<file path="config.mk">
export PLATFORM = ihp-sg13g2
export DESIGN_NAME = uart_rx_ctrl
export DESIGN_NICKNAME = d
export VERILOG_FILES = /design/src/rtl/uart_rx_ctrl.sv
export SDC_FILE = /design/constraint.sdc
export NUM_CORES = 1
export LEC_CHECK = 0
export ABC_CLOCK_PERIOD_IN_PS = 1780
export BUFFER_PORTS_ARGS = -buffer_cell sg13g2_buf_2
export CAP_MARGIN = 20
export CORE_ASPECT_RATIO = 1.25
export CORE_MARGIN = 24
export CORE_UTILIZATION = 42
export CTS_BUF_LIST = sg13g2_buf_4 sg13g2_buf_8
export CTS_CLUSTER_SIZE = 7
export DETAILED_ROUTE_END_ITERATION = 6
export SETUP_SLACK_MARGIN = 0.15
export SYNTH_ARGS = -nofsm -noshare
export SYNTH_HDL_FRONTEND = slang
export SYNTH_SLANG_ARGS = --single-unit
</file>
<file path="constraint.sdc">
create_clock -name clk -period 1.78 [get_ports clk]
set_input_delay 0.178 -clock clk [delete_from_list [all_inputs] [get_ports clk]]
set_output_delay 0.178 -clock clk [all_outputs]
set_load 0.02 [all_outputs]
</file>
<file path="src/rtl/uart_rx_ctrl.sv">
// UART receive sequencer: start detect, oversampling edge/bit counters,
// per-bit strobes to the Rx datapath checkers and a registered frame verdict.
module uart_rx_ctrl #(
  parameter int DATA_WIDTH = 8,
  parameter int PRESCALE_W = 6,
  localparam int IDX_W = (DATA_WIDTH > 1) ? $clog2(DATA_WIDTH) : 1
) (
  input  logic                  clk,
  input  logic                  reset,
  input  logic                  rx_in,
  input  logic [PRESCALE_W-1:0] prescale,
  input  logic                  par_en,
  input  logic                  par_error,
  input  logic                  stop_error,
  output logic                  strt_chk_en,
  output logic                  deser_en,
  output logic [IDX_W-1:0]      bit_idx,
  output logic                  par_load,
  output logic                  par_chk_en,
  output logic                  stop_chk_load,
  output logic                  stop_chk_en,
  output logic                  busy,
  output logic                  data_valid,
  output logic                  parity_err,
  output logic                  framing_err,
  output logic                  strt_glitch
);

  typedef enum logic [2:0] {IDLE, START, DATA, PARITY, STOP} state_t;

  localparam logic [IDX_W-1:0] LAST_BIT = IDX_W'(DATA_WIDTH - 1);

  state_t                state, state_nx;
  logic [PRESCALE_W-1:0] edge_cnt, edge_nx, pre_q, half;
  logic [IDX_W-1:0]      bit_cnt, bit_nx;
  logic                  par_q, mid, last, eval_nx, glitch_nx;

  assign half    = pre_q >> 1;
  assign mid     = (edge_cnt == half);
  assign last    = (edge_cnt == pre_q - 1'b1);
  assign busy    = (state != IDLE);
  assign bit_idx = bit_cnt;

  always_ff @(posedge clk) begin
    if (reset) begin
      state       <= IDLE;
      edge_cnt    <= '0;
      bit_cnt     <= '0;
      pre_q       <= '0;
      par_q       <= 1'b0;
      data_valid  <= 1'b0;
      parity_err  <= 1'b0;
      framing_err <= 1'b0;
      strt_glitch <= 1'b0;
    end else begin
      state    <= state_nx;
      edge_cnt <= edge_nx;
      bit_cnt  <= bit_nx;
      // Frame parameters are frozen at start detect.
      if (state == IDLE && !rx_in) begin
        pre_q <= prescale;
        par_q <= par_en;
      end
      data_valid  <= eval_nx && !stop_error && !(par_error && par_q);
      parity_err  <= eval_nx && par_error && par_q;
      framing_err <= eval_nx && stop_error;
      strt_glitch <= glitch_nx;
    end
  end

  always_comb begin
    state_nx      = state;
    edge_nx       = last ? '0 : edge_cnt + 1'b1;
    bit_nx        = bit_cnt;
    strt_chk_en   = 1'b0;
    deser_en      = 1'b0;
    par_load      = 1'b0;
    par_chk_en    = 1'b0;
    stop_chk_load = 1'b0;
    stop_chk_en   = 1'b0;
    eval_nx       = 1'b0;
    glitch_nx     = 1'b0;
    case (state)
      IDLE: begin
        // The detect cycle itself is edge 0 of the start bit.
        edge_nx = '0;
        if (!rx_in) begin
          state_nx = START;
          edge_nx  = PRESCALE_W'(1);
        end
      end
      START: begin
        if (mid) begin
          strt_chk_en = 1'b1;
          if (rx_in) begin
            state_nx  = IDLE;
            edge_nx   = '0;
            glitch_nx = 1'b1;
          end
        end else if (last) begin
          state_nx = DATA;
          bit_nx   = '0;
        end
      end
      DATA: begin
        deser_en = mid;
        if (last) begin
          if (bit_cnt == LAST_BIT) state_nx = par_q ? PARITY : STOP;
          else                     bit_nx   = bit_cnt + 1'b1;
        end
      end
      PARITY: begin
        par_load = mid;
        if (last) state_nx = STOP;
      end
      STOP: begin
        stop_chk_load = mid;
        // Evaluate one edge after capture, then re-arm without waiting for the bit end.
        if (edge_cnt == half + 1'b1) begin
          stop_chk_en = 1'b1;
          par_chk_en  = par_q;
          eval_nx     = 1'b1;
          state_nx    = IDLE;
          edge_nx     = '0;
        end
      end
      default: begin
        state_nx = IDLE;
        edge_nx  = '0;
      end
    endcase
  end

endmodule
</file>
<file path="ihp-sg13g2_excerpts/config.mk">
# Excerpt of ihp-sg13g2/config.mk
# The design's config.mk overrides what is set with ?=.
export DONT_USE_CELLS += \
sg13g2_lgcp_1 \
sg13g2_sighold \
sg13g2_slgcp_1 \
sg13g2_dfrbp_2
export CORE_MARGIN ?= 17.5
export PLACE_DENSITY ?= 0.65
export MIN_ROUTING_LAYER    ?= Metal2
export MAX_ROUTING_LAYER    ?= Metal5
</file>
<file path="ihp-sg13g2_excerpts/tech.lef">
# Excerpt of ihp-sg13g2/lef/sg13g2_tech.lef
LAYER Metal1
  TYPE ROUTING ;
  DIRECTION HORIZONTAL ;
  PITCH 0.42 ;
  WIDTH 0.16 ;
END Metal1
LAYER Metal2
  TYPE ROUTING ;
  DIRECTION VERTICAL ;
  PITCH 0.48 ;
  WIDTH 0.20 ;
END Metal2
LAYER Metal3
  TYPE ROUTING ;
  DIRECTION HORIZONTAL ;
  PITCH 0.42 ;
  WIDTH 0.20 ;
END Metal3
LAYER Metal4
  TYPE ROUTING ;
  DIRECTION VERTICAL ;
  PITCH 0.48 ;
  WIDTH 0.20 ;
END Metal4
LAYER Metal5
  TYPE ROUTING ;
  DIRECTION HORIZONTAL ;
  PITCH 0.42 ;
  WIDTH 0.20 ;
END Metal5
# Excerpt of ihp-sg13g2/lef/sg13g2_stdcell.lef
SITE CoreSite
  CLASS CORE ;
  SIZE 0.48 BY 3.78 ;
END CoreSite
</file>
<file path="ihp-sg13g2_excerpts/setRC.tcl">
# Excerpt of ihp-sg13g2/setRC.tcl
# kohm/um and pF/um, for estimates until the routed wires are extracted.
set_layer_rc -layer Metal2 -resistance 2.53519E-03 -capacitance 1.69121E-04
set_layer_rc -layer Metal3 -resistance 1.54329E-03 -capacitance 1.82832E-04
set_layer_rc -layer Metal4 -resistance 6.31424E-04 -capacitance 1.66454E-04
set_layer_rc -layer Metal5 -resistance 6.84051E-04 -capacitance 8.57431E-05
set_wire_rc -signal -resistance 2.07259E-03 -capacitance 1.73072E-04
set_wire_rc -clock -resistance 2.48603E-03 -capacitance 1.44812E-04
</file>
<file path="ihp-sg13g2_excerpts/cells.lib">
/* Excerpt of the cell library that the flow read, with its values unchanged. It holds, for a
   selection of cell families, the type with the most instances after synthesis (run 1). It also
   covers part of the worst setup path after synthesis (run 1). Some of that path's arcs have their
   delay table, in full. Of an arc's conditions, only those that set its delay on the path are kept.
   Everything else is left out. */
/* ihp-sg13g2/lib/sg13g2_stdcell_typ_1p20V_25C.lib */
library (sg13g2_stdcell_typ_1p20V_25C) {
  delay_model : table_lookup;
  capacitive_load_unit (1,pf);
  leakage_power_unit : "1pW";
  time_unit : "1ns";
  voltage_unit : "1V";
  nom_temperature : 25;
  nom_voltage : 1.2;
  operating_conditions (sg13g2_stdcell_typ_1p20V_25C) {
    process : 1;
    temperature : 25;
    voltage : 1.2;
  }
  lu_table_template (TIMING_DELAY_7x7ds1) {
    variable_1 : input_net_transition;
    variable_2 : total_output_net_capacitance;
  }
  cell (sg13g2_a221oi_1) {
    area : 14.5152;
    pin (Y) {
      direction : "output";
      function : "!((A1*A2)+(B1*B2)+C1)";
      max_capacitance : 0.3;
      timing () {
        related_pin : "B1";
        timing_sense : negative_unate;
        timing_type : combinational;
        when : "(A1 * !A2 * B2 * !C1)";
        cell_rise (TIMING_DELAY_7x7ds1) {
          index_1 ("0.0186, 0.0966, 0.174, 0.3294, 0.6408, 1.263, 2.5074");
          index_2 ("0.001, 0.0234, 0.039, 0.0648, 0.108, 0.18, 0.3");
          values ( \
            "0.0954356, 0.296232, 0.433787, 0.660945, 1.04095, 1.67418, 2.72955", \
            "0.122105, 0.32595, 0.464102, 0.691878, 1.0722, 1.70558, 2.76193", \
            "0.141586, 0.351917, 0.490416, 0.718543, 1.0994, 1.73289, 2.78956", \
            "0.169938, 0.40228, 0.54362, 0.772564, 1.15366, 1.78748, 2.84372", \
            "0.207464, 0.48954, 0.64349, 0.881386, 1.26593, 1.90095, 2.95675", \
            "0.254606, 0.618826, 0.801697, 1.06937, 1.4767, 2.12261, 3.17955", \
            "0.323366, 0.80188, 1.03714, 1.36095, 1.83484, 2.5348, 3.6255" \
          );
        }
      }
    }
    pin (A1) {
      direction : "input";
      capacitance : 0.00296655;
    }
    pin (A2) {
      direction : "input";
      capacitance : 0.00300247;
    }
    pin (B1) {
      direction : "input";
      capacitance : 0.00292453;
    }
    pin (B2) {
      direction : "input";
      capacitance : 0.00302059;
    }
    pin (C1) {
      direction : "input";
      capacitance : 0.0028559;
    }
  }
  cell (sg13g2_dfrbpq_1) {
    area : 48.9888;
    cell_leakage_power : 510.516;
    pin (Q) {
      direction : "output";
      function : "IQ";
      max_capacitance : 0.3;
      timing () {
        related_pin : "CLK";
        timing_sense : non_unate;
        timing_type : rising_edge;
        cell_rise (TIMING_DELAY_7x7ds1) {
          index_1 ("0.0186, 0.0966, 0.174, 0.3294, 0.6408, 1.263, 2.5074");
          index_2 ("0.001, 0.0234, 0.039, 0.0648, 0.108, 0.18, 0.3");
          values ( \
            "0.156312, 0.221556, 0.264872, 0.336742, 0.456284, 0.655461, 0.98727", \
            "0.193883, 0.259702, 0.303134, 0.374646, 0.494267, 0.693571, 1.02603", \
            "0.219552, 0.28525, 0.328671, 0.400172, 0.519756, 0.718981, 1.05283", \
            "0.258003, 0.323679, 0.367198, 0.438686, 0.558207, 0.75734, 1.0894", \
            "0.313349, 0.378983, 0.422406, 0.494019, 0.613563, 0.812697, 1.14462", \
            "0.389671, 0.455303, 0.498808, 0.570266, 0.689911, 0.889149, 1.22102", \
            "0.492522, 0.55849, 0.601935, 0.673454, 0.793027, 0.992345, 1.32417" \
          );
        }
      }
    }
    pin (CLK) {
      direction : "input";
      capacitance : 0.00276968;
    }
    pin (D) {
      direction : "input";
      capacitance : 0.00141962;
    }
    pin (RESET_B) {
      direction : "input";
      capacitance : 0.00508666;
    }
    ff (IQ,IQN) {
      clear : "RESET_B'";
      clocked_on : "CLK";
      next_state : "D";
    }
  }
  cell (sg13g2_nand2_1) {
    area : 7.2576;
    cell_leakage_power : 81.2456;
    pin (Y) {
      direction : "output";
      function : "!(A*B)";
      max_capacitance : 0.3;
    }
    pin (A) {
      direction : "input";
      capacitance : 0.00288593;
    }
    pin (B) {
      direction : "input";
      capacitance : 0.00297812;
    }
  }
  cell (sg13g2_nor2_1) {
    area : 7.2576;
    cell_leakage_power : 82.9235;
    pin (Y) {
      direction : "output";
      function : "!(A+B)";
      max_capacitance : 0.3;
    }
    pin (A) {
      direction : "input";
      capacitance : 0.00304068;
    }
    pin (B) {
      direction : "input";
      capacitance : 0.00291906;
    }
  }
  cell (sg13g2_nor4_2) {
    area : 21.7728;
    pin (Y) {
      direction : "output";
      function : "!(A+B+C+D)";
      max_capacitance : 0.6;
      timing () {
        related_pin : "C";
        timing_sense : negative_unate;
        timing_type : combinational;
        cell_fall (TIMING_DELAY_7x7ds1) {
          index_1 ("0.0186, 0.0966, 0.174, 0.3294, 0.6408, 1.263, 2.5074");
          index_2 ("0.001, 0.0468, 0.078, 0.1296, 0.216, 0.36, 0.6");
          values ( \
            "0.0275481, 0.0803355, 0.11506, 0.172353, 0.268342, 0.427584, 0.693231", \
            "0.0563988, 0.127426, 0.164539, 0.222797, 0.318519, 0.477956, 0.743689", \
            "0.0725338, 0.163737, 0.206705, 0.269577, 0.367603, 0.527173, 0.792734", \
            "0.0937531, 0.218597, 0.27262, 0.348712, 0.458127, 0.6236, 0.890092", \
            "0.120818, 0.298236, 0.372583, 0.47204, 0.608102, 0.79967, 1.08326", \
            "0.151237, 0.408192, 0.514596, 0.651285, 0.836147, 1.08047, 1.41856", \
            "0.178892, 0.543418, 0.701357, 0.902814, 1.15899, 1.49804, 1.93899" \
          );
        }
      }
    }
    pin (A) {
      direction : "input";
      capacitance : 0.00575888;
    }
    pin (B) {
      direction : "input";
      capacitance : 0.00571716;
    }
    pin (C) {
      direction : "input";
      capacitance : 0.00567206;
    }
    pin (D) {
      direction : "input";
      capacitance : 0.00553397;
    }
  }
}
</file>
**Use of the excerpt's cells after synthesis (run 1)**

Instances and area:

| cell type | count | area of all instances (µm²) |
|---|---|---|
| dfrbpq_1 | 23 | 1126.7 |
| nand2_1 | 21 | 152.4 |
| nor2_1 | 20 | 145.2 |
| a221oi_1 | 4 | 58.1 |
| nor4_2 | 2 | 43.5 |
| types not in the excerpt (31) | 125 | 1364.2 |
| all cells | 195 | 2890.2 |

**Cell delays on the worst setup path before layout (run 1)**

Ideal clock, no wire load.

- Kind: reg2reg
- Clock arrival at the launching flip-flop: 0.0000 ns

Arc by arc:

| cell type | timing arc | transitions | slew at the input (ns) | load capacitance (pF) | cell delay (ns) | arrival at the output (ns) |
|---|---|---|---|---|---|---|
| dfrbpq_1 | CLK to Q | rise to rise | 0.0000 | 0.0196 | 0.2015 | 0.2015 |
| buf_16 | A to X | rise to rise | 0.0887 | 0.0358 | 0.0968 | 0.2983 |
| nor4_2 | C to Y | rise to fall | 0.0260 | 0.0089 | 0.0397 | 0.3380 |
| nor4_1 | A to Y | fall to rise | 0.0469 | 0.0058 | 0.1820 | 0.5200 |
| a21oi_2 | B1 to Y | rise to fall | 0.1602 | 0.0087 | 0.0648 | 0.5848 |
| or4_1 | A to X | fall to fall | 0.0646 | 0.0125 | 0.2466 | 0.8313 |
| a221oi_1 | B1 to Y | fall to rise | 0.0725 | 0.0102 | 0.1972 | 1.0285 |
| mux2_1 | S to X | rise to fall | 0.1974 | 0.0014 | 0.1991 | 1.2276 |

- Data arrival time: 1.2276 ns
- Data required time: 1.6581 ns
- Slack: 0.4305 ns

==> metrics.txt, run 1 <==
Die Ht=140.8 um; Sw Ratio=between 20% and 30%; critical path arrival=approximately 1.3 ns; critical path type=reg -> out; H-tree Lvls=2; die width=122.2 um; via count=1439; pwr/cell area=around 450 nW/um^2; gr ovfl total=0; YS warnings=1; pin count of the biggest net entering global routing=9; Synth top area share=38.99%; final cycle utilization of the critical path=a little over four fifths; routability congestion estimate=0.4723; Remaining DRCs=0; first-pass GRT wire length=around 8400 um; clock sinks=23; Sw Pwr=between 0.4 and 0.5 mW; max-fanout violation count=0; Slew @ Worst Pin=between 0.3 and 0.4 ns; Synth area leader=dfrbpq_1; CP Max Fanout=5; reg2reg start=pre_q[5]; Critical Path Start=pre_q[4]; Final min period=about 1.5 ns; Via density=approximately 5.6; Worst Hold Class=in -> reg; die area=roughly 17000 um^2; Synth Register Bits=23; worst skew pair latency=roughly 0.19 ns; Core ar.=about 6400 um^2; setup TNS after final layout=0 ns; RSZ-0062 raised after global routing=no; FF/Latch Area=about 1100 um^2; vias in the first global route=about 1400; DR WL/cell=21.31 um; synthesis-to-layout area growth=15.82%; R2R depth=6; port bufs=25; Multi-input gate area=between 1500 and 2000 um^2; simple-gate share of the synthesized area=33.15%; Post-DRT Antenna Nets=0; Finish-stage setup viols=0; worst setup path endpoint=par_chk_en; xor-xnor portion of the synthesized cell area=under 10%; Fillers=between 300 and 400; syn avg cell area=approximately 15 um^2; Clock Root Buffer=buf_4; Max VDD drop=between 3 and 4 mV; Int Power=~1.1 mW; 1st-pass router iterations=4; Final Hold Viols=0; Peak Freq=around 0.66 GHz; well tap count=0; compound-gate portion of the synthesized area=between 10% and 20%; hpwl dp=4370 um; CTS Buf Count=5; Syn Inst Count=just under 200; placed cell count=~250; Logic pwr share=31.2%; Finished Layout Cells=approximately 260; Worst setup EP type=output port; sequential share of the synthesized area=38.99%; final wirelength=around 5400 um; row count=23; max_slew headroom=roughly 85%; Worst setup SP type=register; Netlist cell types=36; GRT Total Usage=4.459%; main flop type after synthesis=dfrbpq_1; Layout Nets=between 200 and 300; Area contributors post-synth=dfrbpq_1, nand2_1, nor2_1; antenna violations before repair=0; setup ws final=0.2743 ns; share of layout cells above drive strength 1=16.47%; clock skew=roughly 0.0055 ns; 1st-iter DRT viols=between 100 and 150; clock power share=between 10% and 20%; DP Worst Slack=0.2420 ns; Clock Pin Slew Worst Setup and Hold Paths=0.04 ns; FF-to-FF setup slack=around 0.30 ns; Max Slew Vio Count=0; MaxCap Viol Count=0; Post-CTS Hold Buffers=0; # IOs=26; Worst EP required=between 1.5 and 2 ns; starting density of the core=between 40% and 50%; largest family of logic cells by synthesized area=simple AND/OR/NAND/NOR gates; status=completed; Mapped Area=2890 um^2; Max clock buf depth=2; multiplexer share of the synthesized area=roughly 3.2%; n_diodes=0; Crit Reg-Reg Endpoint=state[1]; Flop pwr share=54.3%; CTS tree=built; Leakage=about 200 nW
[metal layers]
layer | wire [um] | track usage, %
Metal5 | 0 | 0
Metal2 | 2984 | 11.89
Metal4 | 213 | 0.1351
Metal3 | 2236 | 6.387
[logic make-up after synthesis]
family                    count (synthesis)
buffers and inverters                    15
other                                     1
DFF                                      23
AOI/OAI and AO/OA                        33
and+or+nand+nor                         104
xor gates and xnor gates                 14
muxes                                     5
[critical path, cell delays in order, from the launching register on]
cell,delay [ns]
dfrbpq_2,0.21
xor2_1,0.17
xor2_1,0.15
nand4_1,0.17
or3_1,0.24
nor2_1,0.08
buf_2,0.11
[layout by cell type, fill, tap and decap left out, types with 4 or more instances in the layout]
cell type  instances
a221oi_1           4
xnor2_1            5
buf_1             11
nor4_1             6
tiehi             23
inv_1             11
and2_1            11
nand2_1           21
nand3_1            7
buf_2             25
mux2_1             4
nor3_1             6
dfrbpq_1          21
a22oi_1            5
xor2_1             9
nor2_1            20
nand4_1            6
buf_4              6
a21oi_1           10
nor2b_1            7
o21ai_1           11
nand2b_1           6
[worst min path at each step]
stage / start / to / slack [ns] / depth (start not counted)
floorplan: stop_error / framing_err / 0.26 / 1
global placement: pre_q[1] / pre_q[1] / 0.33 / 2
detailed placement: pre_q[1] / pre_q[1] / 0.33 / 2
CTS: stop_error / framing_err / 0.14 / 2
global route: stop_error / framing_err / 0.13 / 2
finish: stop_error / framing_err / 0.14 / 2
[power groups by stage]
stage / clock network, mW / logic, mW / registers, mW
2_1_floorplan: 0 / 0.357 / 0.810
3_3_place_gp: 0 / 0.455 / 0.817
3_5_place_dp: 0 / 0.454 / 0.818
4_1_cts: 0.227 / 0.456 / 0.809
5_1_grt: 0.249 / 0.521 / 0.816
6_report: 0.215 / 0.466 / 0.811
[metrics by stage]
stage          total power, mW  cell area, um^2  utilization, %  hold WS, ns
2_1_floorplan            1.167             3050               -       0.2645
4_1_cts                  1.492             3315           51.58       0.1375
3_5_place_dp             1.273             3237           50.37       0.3289
5_1_grt                  1.586             3348           52.09       0.1297
3_3_place_gp             1.272             3237           50.37       0.3256
6_report                 1.493             3348           52.09       0.1448
[flip-flops by register name, summed over array words and instances (netlist names), 3 cells and up]
| register | count |
|---|---|
| bit_idx | 3 |
| edge_cnt | 6 |
| pre_q | 6 |
| state | 3 |
[what timing repair did]
item,CTS,global route
gates resized for setup,0,4
setup buffers,0,3
setup endpoints to repair,0,10
[cells in the mapped netlist, types with 5 or more instances]
| library cell | number |
|---|---|
| a21oi_1 | 10 |
| a22oi_1 | 5 |
| and2_1 | 11 |
| dfrbpq_1 | 23 |
| inv_1 | 10 |
| nand2_1 | 21 |
| nand2b_1 | 6 |
| nand3_1 | 7 |
| nand4_1 | 6 |
| nor2_1 | 20 |
| nor2b_1 | 7 |
| nor3_1 | 6 |
| nor4_1 | 6 |
| o21ai_1 | 11 |
| xnor2_1 | 5 |
| xor2_1 | 9 |
[cell type report]
type                            count  share of cell area [%]
Multi-Input combinational cell    156                   47.70
Clock buffer                        5                   2.168
Timing Repair Buffer               37                   9.593
Clock inverter                      1                  0.1626
Tie cell                           23                   4.986
Sequential cell                    23                   33.77
Inverter                           10                   1.626
(Power assumes the default switching activity.)
==> run 2, diff against run 1 <==
ABC_CLOCK_PERIOD_IN_PS = 1500   (was 1780)
clock period = 1.5 ns   (was 1.78 ns; I/O delays follow)
==> run 2 against run 1 <==
  * Total power rose by 32%
  * Non-clock buffer count increased by 34
  * Setup slack lost 0.21 ns
  * Utilization grew 6.7 points
  * Flip-flop and latch count unchanged
  * Sequential power rose by 19%
  * Die area unchanged
  * Critical path depth grew 3
  * Clock skew grew 0.0017 ns
  * Via count is 11% higher
  * Register-to-register slack got worse by 0.23 ns
  * Largest cell class unchanged
==> metrics.txt, run 2 (synthesis gave the netlist of run 1 again) <==
status=completed; delay-heaviest family, CP=simple AND/OR/NAND/NOR gates; slowest stage cell, crit path=or4_1; Util after Layout=between 50% and 60%; antenna violations before repair=0; RSZ-0062 raised after global routing=yes; routability congestion estimate=~0.47; worst skew pair latency=0.20 ns; CTS Buf Count=5; Fillers=between 300 and 400; Clock Pin Slew Worst Setup and Hold Paths=roughly 0.050 ns; setup ws final=~0.066 ns; CP most frequent cell=buf_2; final cycle utilization of the critical path=between 90% and 100%; Worst EP required=approximately 1.6 ns; Largest regs=edge_cnt x6, pre_q x6; CP Cell Sequence=buf_2 > buf_1 > nor3_2 > o21ai_1 > and2_1 > or4_1 > a221oi_1 > buf_2 > mux2_1; Worst setup SP type=register; port bufs=25; Max Slew Vio Count=0; most frequent cells in the layout=buf_1, buf_2, tiehi, nand2_1, nor2_1; FF-to-FF setup slack=about 0.066 ns; fin area=~3800 um^2; H-tree Lvls=2; Finish-stage setup viols=0; via count=between 1500 and 2000; Leakage=between 150 and 200 nW; Final min period=between 1 and 1.5 ns; pin count of the biggest net entering global routing=9; Post-DP Area=approximately 3300 um^2; Worst Path Buf+Inv=3; Remaining DRCs=0; final wirelength=6065 um; max_slew headroom=approximately 87%; Hold WS=about 0.11 ns; n_diodes=0; Core ar.=between 6000 and 7000 um^2; well tap count=0; max-fanout violation count=0; DR WL/cell=between 20 and 25 um; critical path type=reg -> reg; Worst setup EP type=register; CTS tree=built; Post-DRT Antenna Nets=0; Final Hold Viols=0; DP Worst Slack=~0.047 ns; die area=about 17000 um^2; MaxCap Viol Count=0; pwr/cell area=520.8 nW/um^2; clock skew=~0.0072 ns; share of layout cells above drive strength 1=23.88%; Post-CTS Hold Buffers=0; Slew @ Worst Pin=~0.33 ns; GRT Total Usage=a little under 5%; gr ovfl total=0; Worst Hold Class=in -> reg; CP Max Fanout=4; Via density=roughly 5.5; die width=between 100 and 150 um; hpwl dp=4339 um; Peak Freq=between 0.6 and 0.7 GHz; # IOs=26; synthesis-to-layout area growth=30.70%; 1st-iter DRT viols=114; CP max stage delay=0.23 ns; clock sinks=23; Clock Root Buffer=buf_4; row count=23; most common cell after layout, fill and taps aside=buf_1; vias in the first global route=approximately 1600; Die Ht=roughly 140 um; critical path arrival=1.52 ns; Layout Nets=302; first-pass GRT wire length=9439 um; Max clock buf depth=2; Max VDD drop=between 7 and 8 mV; 1st-pass router iterations=4; starting density of the core=~45%
-- run 2: path summary, 6_finish.rpt --
kind              start          end  cells after the start
max            pre_q[1]     state[0]                      9
min          stop_error  framing_err                      2
min reg2reg    pre_q[2]     pre_q[2]                      2
max reg2reg    pre_q[1]     state[0]                      9
-- run 2: stage by stage --
stage / power [mW] / setup TNS, ns / instances
after CTS: 1.877 / 0 / 278
after global placement: 1.523 / 0 / 252
final: 1.967 / 0 / 289
after detailed placement: 1.528 / 0 / 252
after floorplan: 1.385 / 0 / 217
after global routing: 2.090 / -0.2772 / 289
-- run 2: worst register-to-register path: stages (launching register included) --
cell      delay [ns]
dfrbpq_2        0.21
buf_2           0.10
buf_1           0.10
nor3_2          0.10
o21ai_1         0.08
and2_1          0.10
or4_1           0.23
a221oi_1        0.13
buf_2           0.12
mux2_1          0.16
-- run 2: repair_timing --
| item | 4_1_cts | 5_1_grt |
|---|---|---|
| setup endpoints to repair | 19 | 21 |
| pin swaps | 11 | 18 |
| setup buffers | 20 | 11 |
| resized for setup | 14 | 20 |
-- run 2: power by group --
| group | internal (mW) | switching [mW] |
|---|---|---|
| combinational | 0.349 | 0.385 |
| clock | 0.125 | 0.140 |
| sequential | 0.912 | 0.0557 |
| total | 1.39 | 0.581 |
-- run 2: cell type report --
class                      count  area (um^2)  area share (%)
clock buffer                   5        72.58           1.921
clock inverter                 1        5.443          0.1441
inverter                      10        56.25           1.489
multi-input combinational    156         1647           43.61
sequential                    23         1143           30.26
tie                           23        166.9           4.419
timing repair buffer          71        685.8           18.16
-- run 2: metal layers --
metal,track usage (%),part of all wire [%],up-vias,wire length (um)
Metal1,-,-,865,-
Metal2,12.56,55,690,3343
Metal3,7.355,40,36,2439
Metal4,0.1621,4.6,0,282
Metal5,0,0,-,0
==> run 3, diff against run 2 <==
CTS_BUF_LIST = sg13g2_buf_8   (was sg13g2_buf_4 sg13g2_buf_8)
==> run 3 against run 2 <==
  * Sequential power increased by 0.7%
  * Worst hold slack better by 0.051 ns
  * Sequential share of layout area down 0.13 points
  * Die area stayed put
  * Via count rose by 1.6%
  * Critical path type unchanged
  * Utilization is 0.34 points higher
  * Clock-buffer cell count is the same
  * Cell count up 0.35%
  * Critical path depth is 1 higher
  * Critical endpoint is now edge_cnt[0]
  * Highest routed layer unchanged
==> metrics.txt, run 3 (synthesis gave the netlist of run 1 again) <==
status=completed; Max clock buf depth=2; Peak Freq=roughly 0.7 GHz; final wirelength=around 6100 um; Metal2 Routed Length=between 3000 and 4000 um; CP most frequent cell=buf_2; FF/Latch Area=~1100 um^2; Worst setup EP type=register; die area=17200 um^2; CTS Buf Count=5; row count=23; Worst EP required=~1.5 ns; clock sinks=23; Post-DRT Antenna Nets=0; routed wire length on Metal4=254 um; Metal3 wire length=between 2000 and 2500 um; 1st-iter DRT viols=between 100 and 150; MaxCap Viol Count=0; Largest regs=edge_cnt x6, pre_q x6; most frequent cells in the layout=buf_1, buf_2, tiehi, nand2_1, nor2_1; gr ovfl total=0; Remaining DRCs=0; R2R depth=10; Layout Nets=303; Die Ht=around 140 um; Multi-input gate area=roughly 1700 um^2; n_diodes=0; via count=roughly 1600; CTS tree=built; most common cell after layout, fill and taps aside=buf_1; Max VDD drop=3.023 mV; Hold Crit Depth=2; GRT Total Usage=4.940%; Clock Pin Slew Worst Setup and Hold Paths=0.03 ns; CP max stage delay=around 0.22 ns; Max Slew Vio Count=0; slowest stage cell, crit path=dfrbpq_2; CP Max Fanout=6; WP depth=10; die width=~120 um; vias in the first global route=~1500; routability congestion estimate=around 0.47; Leakage=~180 nW; Worst Path Buf+Inv=4; Util after Layout=around three fifths; delay-heaviest family, CP=compound AO/OA/AOI/OAI gates; critical path arrival=1.45 ns; H-tree Lvls=2; share of layout cells above drive strength 1=23.45%; hpwl dp=4339 um; pwr/cell area=544.4 nW/um^2; Worst Hold Class=in -> reg; # IOs=26; Finish-stage setup viols=0; DP Worst Slack=around 0.047 ns; 1st-pass router iterations=4; Via density=about 5.6; Clock Root Buffer=buf_8; first-pass GRT wire length=between 9000 and 10000 um; max_slew headroom=88.74%; Core ar.=6427 um^2; pin count of the biggest net entering global routing=9; port bufs=25; RSZ-0062 raised after global routing=yes; Slew @ Worst Pin=around 0.28 ns; DR WL/cell=about 21 um; critical path type=reg -> reg; CP Cell Sequence=buf_8 > nor2b_2 > nor3_2 > buf_2 > a22oi_1 > buf_1 > o21ai_1 > a221oi_1 > buf_2 > a21o_1; antenna violations before repair=0; synthesis-to-layout area growth=31.45%; Final Hold Viols=0; clock skew=between 0.003 and 0.004 ns; well tap count=0; worst skew pair latency=approximately 0.15 ns; final cycle utilization of the critical path=94.71%; max-fanout violation count=0; starting density of the core=between 40% and 50%; Final min period=roughly 1.4 ns; setup ws final=roughly 0.079 ns; Fillers=approximately 380; Worst setup SP type=register
-- run 3: cell count changes in the layout (fill, tap and decap cells not counted), moves of 2 or more --
cell    delta
nor2_2     -2
buf_1      +3
buf_4      -5
nor2_1     +2
nor4_2     +2
nor4_1     -2
buf_8      +2
-- run 3: per-layer routing --
metal   global-route usage [%]  vias to the layer above  share of wire, %
Metal1                       -                      864                 -
Metal2                   13.21                      702                56
Metal3                   7.161                       50                40
Metal4                       0                        0               4.2
Metal5                       0                        -                 0
-- run 3: stage by stage --
step | std cells | setup TNS [ns] | hold slack [ns] | power (mW) | area, um^2
global route | 290 | -0.02981 | 0.1590 | 2.192 | 3799
floorplan | 217 | 0 | 0.2365 | 1.385 | 3050
finish | 290 | 0 | 0.1646 | 2.069 | 3799
CTS | 276 | 0 | 0.1586 | 2.009 | 3594
detailed placement | 252 | 0 | 0.3153 | 1.528 | 3284
global placement | 252 | 0 | 0.3107 | 1.523 | 3284
-- run 3: cell type report --
class	count	area share, %
Multi-Input combinational cell	156	43.74
Tie cell	23	4.394
Clock buffer	5	3.104
Inverter	10	1.480
Clock inverter	1	0.1433
Timing Repair Buffer	72	17.00
Sequential cell	23	30.13
-- run 3: report_power, final --
group / internal, mW / switching [mW]
sequential: 0.917 / 0.0576
clock: 0.248 / 0.159
combinational: 0.310 / 0.376
-- run 3: what timing repair did --
| action | in CTS | in global routing |
|---|---|---|
| gates resized for setup | 12 | 17 |
| hold buffers | 0 | 0 |
| setup buffers | 18 | 14 |
| pin swaps | 12 | 11 |
| setup endpoints to repair | 17 | 21 |
-- run 3: final timing paths --
path | end | slack (ns) | startpoint
max | edge_cnt[0] | 0.08 | pre_q[2]
max reg2reg | edge_cnt[0] | 0.08 | pre_q[2]
min | framing_err | 0.16 | stop_error
min reg2reg | pre_q[4] | 0.33 | pre_q[4]
